**config.mk**
```make
export PLATFORM = ihp-sg13g2
export DESIGN_NAME = wb_arbiter
export DESIGN_NICKNAME = d
export VERILOG_FILES = /design/src/rtl/wb_arbiter_pkg.sv /design/src/rtl/rr_multi_picker.sv /design/src/rtl/wb_arbiter.sv
export SDC_FILE = /design/constraint.sdc
export NUM_CORES = 1
export LEC_CHECK = 0
export ABC_AREA = 1
export BUFFER_PORTS_ARGS = -buffer_cell sg13g2_buf_2
export CELL_PAD_IN_SITES_DETAIL_PLACEMENT = 0
export CELL_PAD_IN_SITES_GLOBAL_PLACEMENT = 1
export CORE_MARGIN = 20
export CORE_UTILIZATION = 39
export CTS_CLUSTER_DIAMETER = 50
export DETAILED_ROUTE_END_ITERATION = 10
export PLACE_DENSITY = 0.75
export SLEW_MARGIN = 5
export SYNTH_ARGS = -nofsm -noshare
export SYNTH_HDL_FRONTEND = slang
export SYNTH_SLANG_ARGS = --single-unit
```
**constraint.sdc**
```tcl
create_clock -name clk -period 2.3 [get_ports clk]
set_input_delay 0.115 -clock clk [delete_from_list [all_inputs] [get_ports clk]]
set_output_delay 0.115 -clock clk [all_outputs]
set_load 0.01 [all_outputs]
```
**src/rtl/wb_arbiter_pkg.sv**
```systemverilog
// Shared back-end definitions for the write-back arbiter: sizing constants,
// register index / FU id types and the per-port write-back packet.
package wb_arbiter_pkg;

  localparam int NUM_FUS = 4;
  localparam int NUM_WB  = 2;
  localparam int XLEN    = 32;
  localparam int REG_AW  = 5;
  localparam int FU_IDW  = (NUM_FUS > 1) ? $clog2(NUM_FUS) : 1;

  typedef logic [REG_AW-1:0] reg_idx_t;
  typedef logic [FU_IDW-1:0] fu_id_t;

  typedef struct packed {
    logic            valid;
    reg_idx_t        dst;
    logic [XLEN-1:0] val;
    fu_id_t          fu_id;
  } wb_pkt_t;

endpackage

```
**src/rtl/rr_multi_picker.sv**
```systemverilog
// Combinational round-robin picker granting up to NUM_PORTS requesters per
// cycle, never granting two requesters with the same destination together.
module rr_multi_picker #(
  parameter int NUM_REQ   = 4,
  parameter int NUM_PORTS = 2,
  parameter int DST_W     = 5,
  parameter int IDW       = (NUM_REQ > 1) ? $clog2(NUM_REQ) : 1
) (
  input  logic [NUM_REQ-1:0]                  req,
  input  logic [NUM_REQ-1:0][DST_W-1:0]       dst,
  input  logic [IDW-1:0]                      rr_ptr,
  output logic [NUM_PORTS-1:0][NUM_REQ-1:0]   port_grant,
  output logic [NUM_REQ-1:0]                  grant,
  output logic [IDW-1:0]                      next_ptr
);

  logic [NUM_PORTS-1:0][DST_W-1:0] gdst;
  logic [IDW-1:0]                  idx;
  logic                            conflict;
  int                              cnt;

  function automatic logic [IDW-1:0] wrap_inc(input logic [IDW-1:0] p);
    return (p == IDW'(NUM_REQ - 1)) ? '0 : p + 1'b1;
  endfunction

  // Walk requesters once in circular order; port k receives the k-th winner.
  always_comb begin
    port_grant = '0;
    grant      = '0;
    next_ptr   = rr_ptr;
    gdst       = '0;
    idx        = rr_ptr;
    conflict   = 1'b0;
    cnt        = 0;
    for (int j = 0; j < NUM_REQ; j++) begin
      conflict = 1'b0;
      for (int k = 0; k < NUM_PORTS; k++) begin
        if (k < cnt && gdst[k] == dst[idx]) begin
          conflict = 1'b1;
        end
      end
      if (req[idx] && cnt < NUM_PORTS && !conflict) begin
        for (int k = 0; k < NUM_PORTS; k++) begin
          if (k == cnt) begin
            port_grant[k][idx] = 1'b1;
            gdst[k]            = dst[idx];
          end
        end
        grant[idx] = 1'b1;
        next_ptr   = wrap_inc(idx);
        cnt        = cnt + 1;
      end
      idx = wrap_inc(idx);
    end
  end

endmodule

```
**src/rtl/wb_arbiter.sv**
```systemverilog
// Write-back arbiter: one hold register per functional unit, shared among
// NUM_WB register-file write ports by a round-robin picker.
module wb_arbiter
  import wb_arbiter_pkg::*;
(
  input  logic                             clk,
  input  logic                             rst_n,
  input  logic                             flush,
  input  logic [NUM_FUS-1:0]               fu_valid,
  input  logic [NUM_FUS-1:0][REG_AW-1:0]   fu_dst,
  input  logic [NUM_FUS-1:0][XLEN-1:0]     fu_val,
  output logic [NUM_FUS-1:0]               fu_ready,
  output logic [NUM_WB-1:0]                wb_valid,
  output logic [NUM_WB-1:0][REG_AW-1:0]    wb_dst,
  output logic [NUM_WB-1:0][XLEN-1:0]      wb_val,
  output logic [NUM_WB-1:0][FU_IDW-1:0]    wb_fu_id
);

  logic [NUM_FUS-1:0]                held;
  reg_idx_t [NUM_FUS-1:0]            hdst;
  logic [NUM_FUS-1:0][XLEN-1:0]      hval;
  fu_id_t                            rr_ptr;

  logic [NUM_FUS-1:0]                req;
  logic [NUM_FUS-1:0]                grant;
  logic [NUM_WB-1:0][NUM_FUS-1:0]    port_grant;
  fu_id_t                            next_ptr;
  wb_pkt_t [NUM_WB-1:0]              pkt;

  // A flush suppresses every grant, which also keeps rr_ptr where it is.
  assign req = flush ? '0 : held;

  rr_multi_picker #(
    .NUM_REQ   (NUM_FUS),
    .NUM_PORTS (NUM_WB),
    .DST_W     (REG_AW),
    .IDW       (FU_IDW)
  ) u_picker (
    .req        (req),
    .dst        (hdst),
    .rr_ptr     (rr_ptr),
    .port_grant (port_grant),
    .grant      (grant),
    .next_ptr   (next_ptr)
  );

  // A granted slot frees up this cycle, so it can accept a replacement.
  assign fu_ready = (rst_n && !flush) ? (~held | grant) : '0;

  always_comb begin
    pkt = '0;
    for (int k = 0; k < NUM_WB; k++) begin
      for (int i = 0; i < NUM_FUS; i++) begin
        if (port_grant[k][i]) begin
          pkt[k].valid = 1'b1;
          pkt[k].dst   = hdst[i];
          pkt[k].val   = hval[i];
          pkt[k].fu_id = FU_IDW'(i);
        end
      end
    end
  end

  always_comb begin
    wb_valid = '0;
    wb_dst   = '0;
    wb_val   = '0;
    wb_fu_id = '0;
    for (int k = 0; k < NUM_WB; k++) begin
      wb_valid[k] = pkt[k].valid;
      wb_dst[k]   = pkt[k].dst;
      wb_val[k]   = pkt[k].val;
      wb_fu_id[k] = pkt[k].fu_id;
    end
  end

  // Results to x0 complete the handshake but are dropped instead of held.
  always_ff @(posedge clk or negedge rst_n) begin
    if (!rst_n) begin
      held   <= '0;
      hdst   <= '0;
      hval   <= '0;
      rr_ptr <= '0;
    end else begin
      rr_ptr <= next_ptr;
      for (int i = 0; i < NUM_FUS; i++) begin
        if (flush) begin
          held[i] <= 1'b0;
        end else if (fu_valid[i] && fu_ready[i]) begin
          held[i] <= (fu_dst[i] != '0);
          if (fu_dst[i] != '0) begin
            hdst[i] <= fu_dst[i];
            hval[i] <= fu_val[i];
          end
        end else if (grant[i]) begin
          held[i] <= 1'b0;
        end
      end
    end
  end

endmodule

```
==> impl_metrics.csv, run 1 <==
group,metric,value,unit
detailed_routing,drtIter0Drc,950,
job,drv_cap,0,
placement,place_congestion,0.5738,
worst_hold_path,hp-class,"primary input to flop",
timing,tightest_slew,0.2782,ns
floorplanning,coreArea,44210,um2
placement,detailed_place_hpwl,43190,um
floorplanning,rows,55,
floorplanning,ioPinCount,239,
setup_path,worst_setup_path_end_kind,"primary output",
cts,clk_pin_slew,0.03,ns
setup_path,cp.required,2.18,ns
timing,finalWorstSetupSlack,-0.9487,ns
grt,grt_max_degree,17,
detailed_routing,wl_per_cell,28.29,um
finish,antennaDiodeCount,0,
worst_hold_path,min-delay-start,"flush",
detailed_routing,drt_first_pass_iters,5,
timing,setup_viol,238,
detailed_routing,drt_wl_total,56890,um
power,p_per_area,574.9,nW/um2
detailed_routing,vias,11710,
grt,grt_pass1_wl,82510,um
synthesis,syn-cell-area,17700,um2
cts,root_buffer,"buf_8",
floorplanning,die_area,64040,um2
timing,rsz0062_at_grt,"yes",
setup_path,startpoint,"rr_ptr[0]",
synthesis,syn-instance-count,1280,
finish,layout-drive-gt1-share,0.3884,
cts,ctsHtreeMaxLevel,5,
synthesis,ys.flop_type,"dfrbpq_1",
floorplanning,fp.dieW,253.1,um
synthesis,ys.warnings.count,1,
timing,fin_crit,3.249,ns
timing,relSlewSlack,0.8891,
worst_hold_path,holdPathEnd,"held[2]",
setup_path,cp-start-kind,"flop",
run_status,violations,"fanout limit, setup timing",
cts,cts_buffers,49,
floorplanning,initial_core_util,0.4005,
finish,nNetsFinal,2162,
floorplanning,well_tap_count,0,
detailed_routing,ant_nets,0,
power,p_leak,1291,nW
detailed_routing,viasPerCell,5.824,
cts,tritoncts,"done",
setup_path,crit_type,"flop to primary output",
timing,final.setup.tns,-162.74,ns
grt,antenna_found_initial,0,
setup_path,slowest_delay,0.23,ns
setup_path,cp_top_family,"simple AND/OR/NAND/NOR gates",
timing,fin_crit_sh,1.412,
synthesis,yosysSeqAreaShare,0.4263,
timing,finalHoldViolCount,0,
power,peakVddDrop,28.93,mV
timing,drv_fanout,1,
finish,post-route-cell-area,28380,um2
synthesis,yosysTopAreaCell,"dfrbpq_1",
floorplanning,die_h,253.1,um
timing,whs,0.1458,ns
synthesis,synthTopCellsByArea,"dfrbpq_1 (43%), nand2_1 (24%), a22oi_1 (9.3%)",
timing,fin_skew,0.01551,ns
finish,area_growth,60.28,%
timing,fmax,0.3078,GHz
setup_path,crit_buf_inv,9,
cts,clock-sinks,154,
grt,grt_pass1_vias,11570,
setup_path,crit_top_cell,"nand2_2",
setup_path,reg2reg_from,"rr_ptr[0]",
setup_path,worstPathArrival,3.13,ns
setup_path,cp_num_cells,32,
grt,grt.overflow.total,0,
finish,fillCellCount,2193,
cts,cts_buffer_depth,3,
synthesis,yosys.cell_types.count,28,
detailed_routing,drc,0,
cts,clk_latency,0.38,ns
placement,io_buffers,238,
grt,track_usage,0.1114,
timing,drv_slew,0,
setup_path,r2r_slack,-0.67,ns
setup_path,rr_endpoint,"hval[71]",
worst_hold_path,min_path_cells,5,
setup_path,ff2ff_path_depth,36,
setup_path,critPathSlowestCell,"o21ai_1",
run_status,status,"complete, but fails checks",
synthesis,synth_nets,1435,
synthesis,postSynthRegisterBits,154,
synthesis,syn_area_per_cell,13.83,um2
synthesis,yosys.area.top_type_share,0.4263,
setup_path,crit_fanout,8,
placement,placed_area,22010,um2
-- layer usage --
metal,up-vias,part of all wire,global-route usage,wire length (um)
Metal4,10,0.069,0.007083,3930
Metal1,5798,-,-,-
Metal2,5384,0.51,0.2818,29190
Metal3,520,0.42,0.1694,23710
Metal5,-,0.0011,0,65
-- flip-flops by register name, indices dropped and copies added (netlist names) --
name	count
hval	128
rr_ptr	2
held	4
hdst	20
-- cell usage after synthesis, types with 2 or more instances --
cell / number
buf_8: 28
nand3_1: 49
inv_1: 34
xnor2_1: 9
o21ai_1: 22
nand3b_1: 5
buf_4: 20
a22oi_1: 152
nand2b_1: 10
a21o_1: 2
a21oi_1: 6
buf_1: 14
nand2_2: 80
dfrbpq_1: 154
nand4_1: 9
nor2_2: 2
nor3_1: 3
buf_16: 5
nor2_1: 41
inv_2: 4
and2_1: 6
buf_2: 20
nor2b_1: 7
a221oi_1: 3
nand2_1: 592
-- final cells by class --
type                       instances  area (um2)  area share
clock buffer                      49        1504     0.05301
sequential                       154        7548      0.2660
multi-input combinational       1000        9322      0.3285
timing repair buffer             763        9729      0.3428
inverter                          39       241.3    0.008504
clock inverter                     6       32.66    0.001151
-- kinds of logic after synthesis --
| group | Yosys count | share of synthesized area |
|---|---|---|
| and+or+nand+nor | 805 | 0.3583 |
| xor gates and xnor gates | 9 | 0.007381 |
| buffers and inverters | 126 | 0.09564 |
| DFF | 154 | 0.4263 |
| AOI/OAI and AO/OA | 185 | 0.1114 |
| muxes | 1 | 0.001025 |
-- worst max path at each step --
stage / endpoint
floorplan: hval[47]
global placement: hval[85]
detailed placement: hval[85]
CTS: wb_val[11]
global route: wb_val[14]
finish: wb_val[53]
-- power breakdown --
group          total, W  switching (W)  internal [W]
clock network   0.00302       0.000948       0.00207
registers       0.00530       0.000518       0.00478
logic           0.00800        0.00405       0.00394
total            0.0163        0.00552        0.0108
-- placed cells by master (no fill, tap or decap), types with 2 or more instances in the layout --
| cell | count |
|---|---|
| inv_1 | 35 |
| buf_16 | 33 |
| a21o_1 | 2 |
| dfrbpq_2 | 2 |
| nor2b_1 | 4 |
| nor2_1 | 36 |
| and2_2 | 4 |
| a21oi_1 | 6 |
| a221oi_1 | 3 |
| dlygate4sd3_1 | 153 |
| o21ai_1 | 22 |
| and2_1 | 2 |
| buf_4 | 28 |
| nor3_1 | 3 |
| a22oi_1 | 152 |
| inv_2 | 9 |
| nand2_1 | 368 |
| nand3b_1 | 5 |
| buf_8 | 123 |
| nand3_1 | 49 |
| nor2_2 | 7 |
| nand2_2 | 304 |
| dfrbpq_1 | 152 |
| buf_1 | 209 |
| xnor2_1 | 9 |
| buf_2 | 266 |
| nor2b_2 | 3 |
| nand2b_1 | 9 |
| nand4_1 | 9 |
-- through the flow --
stage               cells  total power [W]  worst slack [ns]    util
floorplan            1280         0.009039           -0.2311       -
global placement     1740          0.01179           -0.6107  0.4979
detailed placement   1740          0.01186           -0.7030  0.4979
CTS                  1971          0.01547           -0.8628  0.6019
global route         2011          0.01718            -1.214  0.6419
finish               2011          0.01632           -0.9487  0.6419
-- what timing repair did --
action / in CTS / in global routing
gates resized for setup: 76 / 264
endpoints found under the hold margin: 150 / 0
pin swaps: 29 / 140
gates cloned: 0 / 0
endpoints found under the setup margin: 238 / 238
setup buffers: 24 / 55
hold buffers: 153 / 0
-- worst register-to-register path, delay by kind of cell (launching register included) --
family | cells | stage delay [ns]
AND/OR/NAND/NOR | 25 | 1.65
buffers and inverters | 11 | 1.01
flip-flops | 1 | 0.19
Note: power is estimated with default switching activity, not from simulation.
==> inputs of run 2 (changes only) <==
--- a/config.mk
+++ b/config.mk
@@ -15,5 +15,4 @@
 export DETAILED_ROUTE_END_ITERATION = 10
 export PLACE_DENSITY = 0.75
-export SLEW_MARGIN = 5
 export SYNTH_ARGS = -nofsm -noshare
 export SYNTH_HDL_FRONTEND = slang
==> constraint.sdc (replaced) <==
create_clock -name clk -period 2.3 [get_ports clk]
set_input_delay 0.23 -clock clk [delete_from_list [all_inputs] [get_ports clk]]
set_output_delay 0.23 -clock clk [all_outputs]
set_load 0.01 [all_outputs]
==> impl_metrics.csv, run 2 (synthesis gave the netlist of run 1 again) <==
group,metric,value,unit
run_status,status,"complete, but fails checks",
run_status,violations,"fanout limit, setup timing",
timing,setup_viol,238,
cts,root_buffer,"buf_8",
setup_path,crit_fanout,8,
floorplanning,initial_core_util,0.4005,
power,p_leak,1344,nW
power,peakVddDrop,22.57,mV
setup_path,critPathSlowestCell,"o21ai_1",
setup_path,startpoint,"rr_ptr[0]",
detailed_routing,wl_per_cell,28.64,um
detailed_routing,drt_first_pass_iters,4,
grt,grt_pass1_wl,80070,um
setup_path,worst_setup_path_end_kind,"primary output",
timing,tightest_slew,0.2578,ns
grt,antenna_found_initial,0,
setup_path,rr_endpoint,"hval[68]",
setup_path,worstPathArrival,3.19,ns
worst_hold_path,hp-class,"primary input to flop",
detailed_routing,viasPerCell,5.791,
cts,clk_latency,0.37,ns
placement,place_congestion,0.5618,
finish,regMostFlops,"hval",
setup_path,endpoint,"wb_val[50]",
finish,layout-drive-gt1-share,0.3944,
cts,clk_pin_slew,0.03,ns
timing,fin_crit_sh,1.488,
timing,finalWorstSetupSlack,-1.122,ns
setup_path,crit_top_cell,"nand2_2",
grt,track_usage,0.1089,
finish,top_regs,"hval: 128 flops, hdst: 20 flops, held: 4 flops",
setup_path,crit_type,"flop to primary output",
placement,detailed_place_hpwl,43660,um
setup_path,slowest_delay,0.21,ns
setup_path,crit_buf_inv,11,
setup_path,cp_num_cells,32,
setup_path,ff2ff_path_depth,36,
setup_path,cp.required,2.07,ns
grt,grt_max_degree,17,
finish,layout_commonest_cell,"nand2_1",
cts,clock-sinks,154,
detailed_routing,ant_nets,0,
timing,finalHoldViolCount,0,
finish,area_growth,50.50,%
timing,relSlewSlack,0.8972,
finish,largest_reg_flops,128,
timing,fin_skew,0.005838,ns
detailed_routing,drc,0,
timing,drv_fanout,1,
floorplanning,well_tap_count,0,
placement,placed_area,22720,um2
power,power.total,0.01624,W
timing,fmax,0.2922,GHz
floorplanning,die_area,64040,um2
detailed_routing,drtIter0Drc,775,
floorplanning,rows,55,
cts,ctsHtreeMaxLevel,5,
setup_path,cp_top_family,"simple AND/OR/NAND/NOR gates",
timing,rsz0062_at_grt,"yes",
job,drv_cap,0,
power,p_per_area,609.5,nW/um2
detailed_routing,vias,11060,
cts,cts_buffers,49,
setup_path,cp-start-kind,"flop",
grt,grt.overflow.total,0,
floorplanning,ioPinCount,239,
cts,tritoncts,"done",
timing,fin_crit,3.422,ns
setup_path,r2r_slack,-0.77,ns
grt,grt_pass1_vias,11000,
finish,post-route-cell-area,26650,um2
timing,drv_slew,0,
finish,final_cell_mix,"nand2_1 (377), nand2_2 (295), buf_2 (266)",
floorplanning,coreArea,44210,um2
finish,nNetsFinal,2060,
floorplanning,die_h,253.1,um
placement,io_buffers,238,
cts,cts_buffer_depth,3,
finish,antennaDiodeCount,0,
floorplanning,fp.dieW,253.1,um
setup_path,reg2reg_from,"rr_ptr[0]",
detailed_routing,drt_wl_total,54680,um
==> run 2: through the flow <==
stage	setup WS (ns)	hold WS [ns]	utilization	instances	TNS (ns)
6_report	-1.122	0.02068	0.6028	1909	-197.79
5_1_grt	-1.415	0.0002432	0.6028	1909	-262.76
4_1_cts	-1.117	0.0003254	0.5800	1874	-191.30
3_5_place_dp	-0.8121	0.2927	0.5139	1751	-161.53
3_3_place_gp	-0.7974	0.2882	0.5139	1751	-159.54
2_1_floorplan	-0.3172	0.2789	-	1280	-52.85
==> run 2: repair_timing <==
item / CTS / global route
endpoints found under the hold margin: 40 / 17
setup buffers: 28 / 21
pin swaps: 67 / 55
hold buffers: 40 / 17
resized for setup: 84 / 77
endpoints found under the setup margin: 238 / 238
==> run 2: per-layer routing <==
layer,GRT usage,part of all wire,routed length (um),up-vias
Metal1,-,-,-,5585
Metal2,0.2750,0.52,28660,5067
Metal3,0.1687,0.43,23350,401
Metal4,0.003440,0.049,2662,2
Metal5,0,0.000037,2,-
==> run 2: worst min-delay path by stage <==
stage / from / to / slack [ns] / cells after the start
floorplan: hval[25] / hval[25] / 0.28 / 2
global placement: hval[25] / hval[25] / 0.29 / 2
detailed placement: hval[25] / hval[25] / 0.29 / 2
CTS: fu_val[12] / hval[12] / 0.0003 / 3
global route: fu_val[12] / hval[12] / 0.0002 / 3
finish: fu_val[40] / hval[40] / 0.02 / 3
==> run 2: worst register-to-register path: cells and delay by family, from the launching register on <==
kind / cells / stage delay (ns)
AND/OR/NAND/NOR: 22 / 1.48
XOR/XNOR: 1 / 0.10
flip-flops: 1 / 0.19
buffers and inverters: 13 / 1.20
==> run 2: layout make-up <==
cell class / instances / area [um2]
clock inverters: 6 / 32.66
inverters: 39 / 241.3
flip-flops and latches: 154 / 7548
repair buffers: 661 / 8038
clock buffers: 49 / 1504
fillers: 2383 / 17560
multi-input cells: 1000 / 9282
==> run 2: power by group <==
group          internal, W  switching [W]
logic              0.00391        0.00401
clock network      0.00207       0.000948
registers          0.00478       0.000514
==> inputs of run 3 (changes only) <==
Settings changed: CELL_PAD_IN_SITES_DETAIL_PLACEMENT 0 to default, CELL_PAD_IN_SITES_GLOBAL_PLACEMENT 1 to default, CORE_UTILIZATION 39 to 30, PLACE_DENSITY 0.75 to 0.47.
==> impl_metrics.csv, run 3 (synthesis gave the netlist of run 1 again) <==
group,metric,value,unit
grt,grt.overflow.total,0,
floorplanning,well_tap_count,0,
placement,detailed_place_hpwl,46840,um
setup_path,cp-start-kind,"flop",
timing,drv_fanout,1,
cts,ctsHtreeMaxLevel,5,
setup_path,crit_type,"flop to primary output",
timing,fmax,0.3008,GHz
finish,area_growth,60.85,%
timing,setup_viol,238,
timing,tightest_slew,0.2474,ns
detailed_routing,drc,0,
timing,fin_crit,3.324,ns
setup_path,worstPathArrival,3.09,ns
timing,relSlewSlack,0.9013,
finish,top_regs,"hval: 128 flops, hdst: 20 flops, held: 4 flops",
timing,finalHoldViolCount,0,
detailed_routing,drtIter0Drc,528,
finish,layout_commonest_cell,"nand2_2",
placement,place_congestion,0.5538,
cts,cts_buffer_depth,3,
floorplanning,rows,63,
finish,final_cell_mix,"nand2_2 (346), nand2_1 (326), buf_2 (252)",
setup_path,critPathSlowestCell,"dfrbpq_2",
power,p_leak,2093,nW
grt,antenna_found_initial,0,
timing,finalWorstSetupSlack,-1.024,ns
cts,clk_latency,0.37,ns
timing,fin_crit_sh,1.445,
finish,final_cells,1948,
cts,clk_pin_slew,0.03,ns
detailed_routing,drt_first_pass_iters,5,
detailed_routing,vias,10900,
timing,final.setup.tns,-171.09,ns
finish,largest_reg_flops,128,
finish,nNetsFinal,2099,
floorplanning,initial_core_util,0.3067,
floorplanning,die_h,282.9,um
worst_hold_path,hp-class,"primary input to flop",
detailed_routing,ant_nets,0,
grt,grt_max_degree,17,
power,peakVddDrop,14.66,mV
cts,clock-sinks,154,
setup_path,slowest_delay,0.19,ns
run_status,violations,"fanout limit, setup timing",
floorplanning,ioPinCount,239,
cts,tritoncts,"done",
setup_path,worst_setup_path_end_kind,"primary output",
placement,dp_cells,1736,
timing,fin_skew,0.008337,ns
finish,layout-drive-gt1-share,0.4235,
floorplanning,coreArea,57730,um2
floorplanning,fp.dieW,282.9,um
setup_path,crit_top_cell,"nand2_2",
grt,track_usage,0.09349,
floorplanning,die_area,80050,um2
timing,rsz0062_at_grt,"yes",
detailed_routing,drt_wl_total,58880,um
detailed_routing,viasPerCell,5.598,
cts,root_buffer,"buf_8",
finish,antennaDiodeCount,0,
power,p_per_area,589.9,nW/um2
setup_path,crit_fanout,8,
finish,regMostFlops,"hval",
finish,final_core_util,0.4934,
job,drv_cap,0,
cts,cts_buffers,49,
run_status,status,"complete, but fails checks",
placement,io_buffers,238,
grt,grt_pass1_vias,11300,
setup_path,cp.required,2.07,ns
grt,grt_pass1_wl,84510,um
detailed_routing,wl_per_cell,30.23,um
timing,drv_slew,0,
[run 3: routing by layer]
metal / vias to the layer above / wire, um / share of wire / track usage
Metal1: 5669 / - / - / -
Metal2: 4987 / 31670 / 0.54 / 0.2322
Metal3: 246 / 25400 / 0.43 / 0.1479
Metal4: 2 / 1759 / 0.030 / 0.002894
Metal5: - / 58 / 0.00099 / 0
[run 3: layout make-up]
type	count	area (um2)
fill	3464	29250
inverter	39	250.4
clock buffer	49	1504
sequential	154	7546
timing repair buffer	700	9660
multi-input combinational	1000	9486
clock inverter	6	32.66
[run 3: report_power, final]
part	internal, W	switching, W
combinational	0.00428	0.00418
sequential	0.00478	0.000499
clock	0.00207	0.000986
[run 3: repair_timing]
item / CTS / global route
setup buffers: 35 / 46
setup endpoints to repair: 238 / 238
hold buffers: 68 / 22
resized for setup: 94 / 186
gates cloned: 0 / 0
endpoints found under the hold margin: 68 / 22
pin swaps: 44 / 79
[run 3: final timing paths]
kind / startpoint / to / slack, ns / cells past startpoint
worst min-delay path: fu_val[93] / hval[93] / 0.03 / 3
worst min register to register: hval[78] / hval[78] / 0.30 / 2
worst max register to register: rr_ptr[0] / hdst[12] / -0.70 / 35
min in group asynchronous: rst_n / hval[63] / 0.16 / 1
worst max-delay path: rr_ptr[0] / wb_dst[8] / -1.02 / 33
max in group asynchronous: rst_n / hval[101] / 1.20 / 5
[run 3: critical path: cells and delay by family (launching register included)]
family | cells | cell delay (ns)
and+or+nand+nor | 20 | 1.29
buffers and inverters | 11 | 1.00
DFF | 1 | 0.19
AOI/OAI and AO/OA | 2 | 0.26
[run 3: stage by stage]
step | worst slack, ns | instance area (um2) | power, W | hold WS [ns]
after floorplan | -0.3172 | 18730 | 0.009043 | 0.2789
after CTS | -0.9629 | 26380 | 0.01591 | 0.0002472
after detailed placement | -0.7545 | 22770 | 0.01203 | 0.2953
final | -1.024 | 28480 | 0.01680 | 0.02627
after global placement | -0.7606 | 22770 | 0.01201 | 0.2912
after global routing | -1.309 | 28480 | 0.01772 | 0.0001975
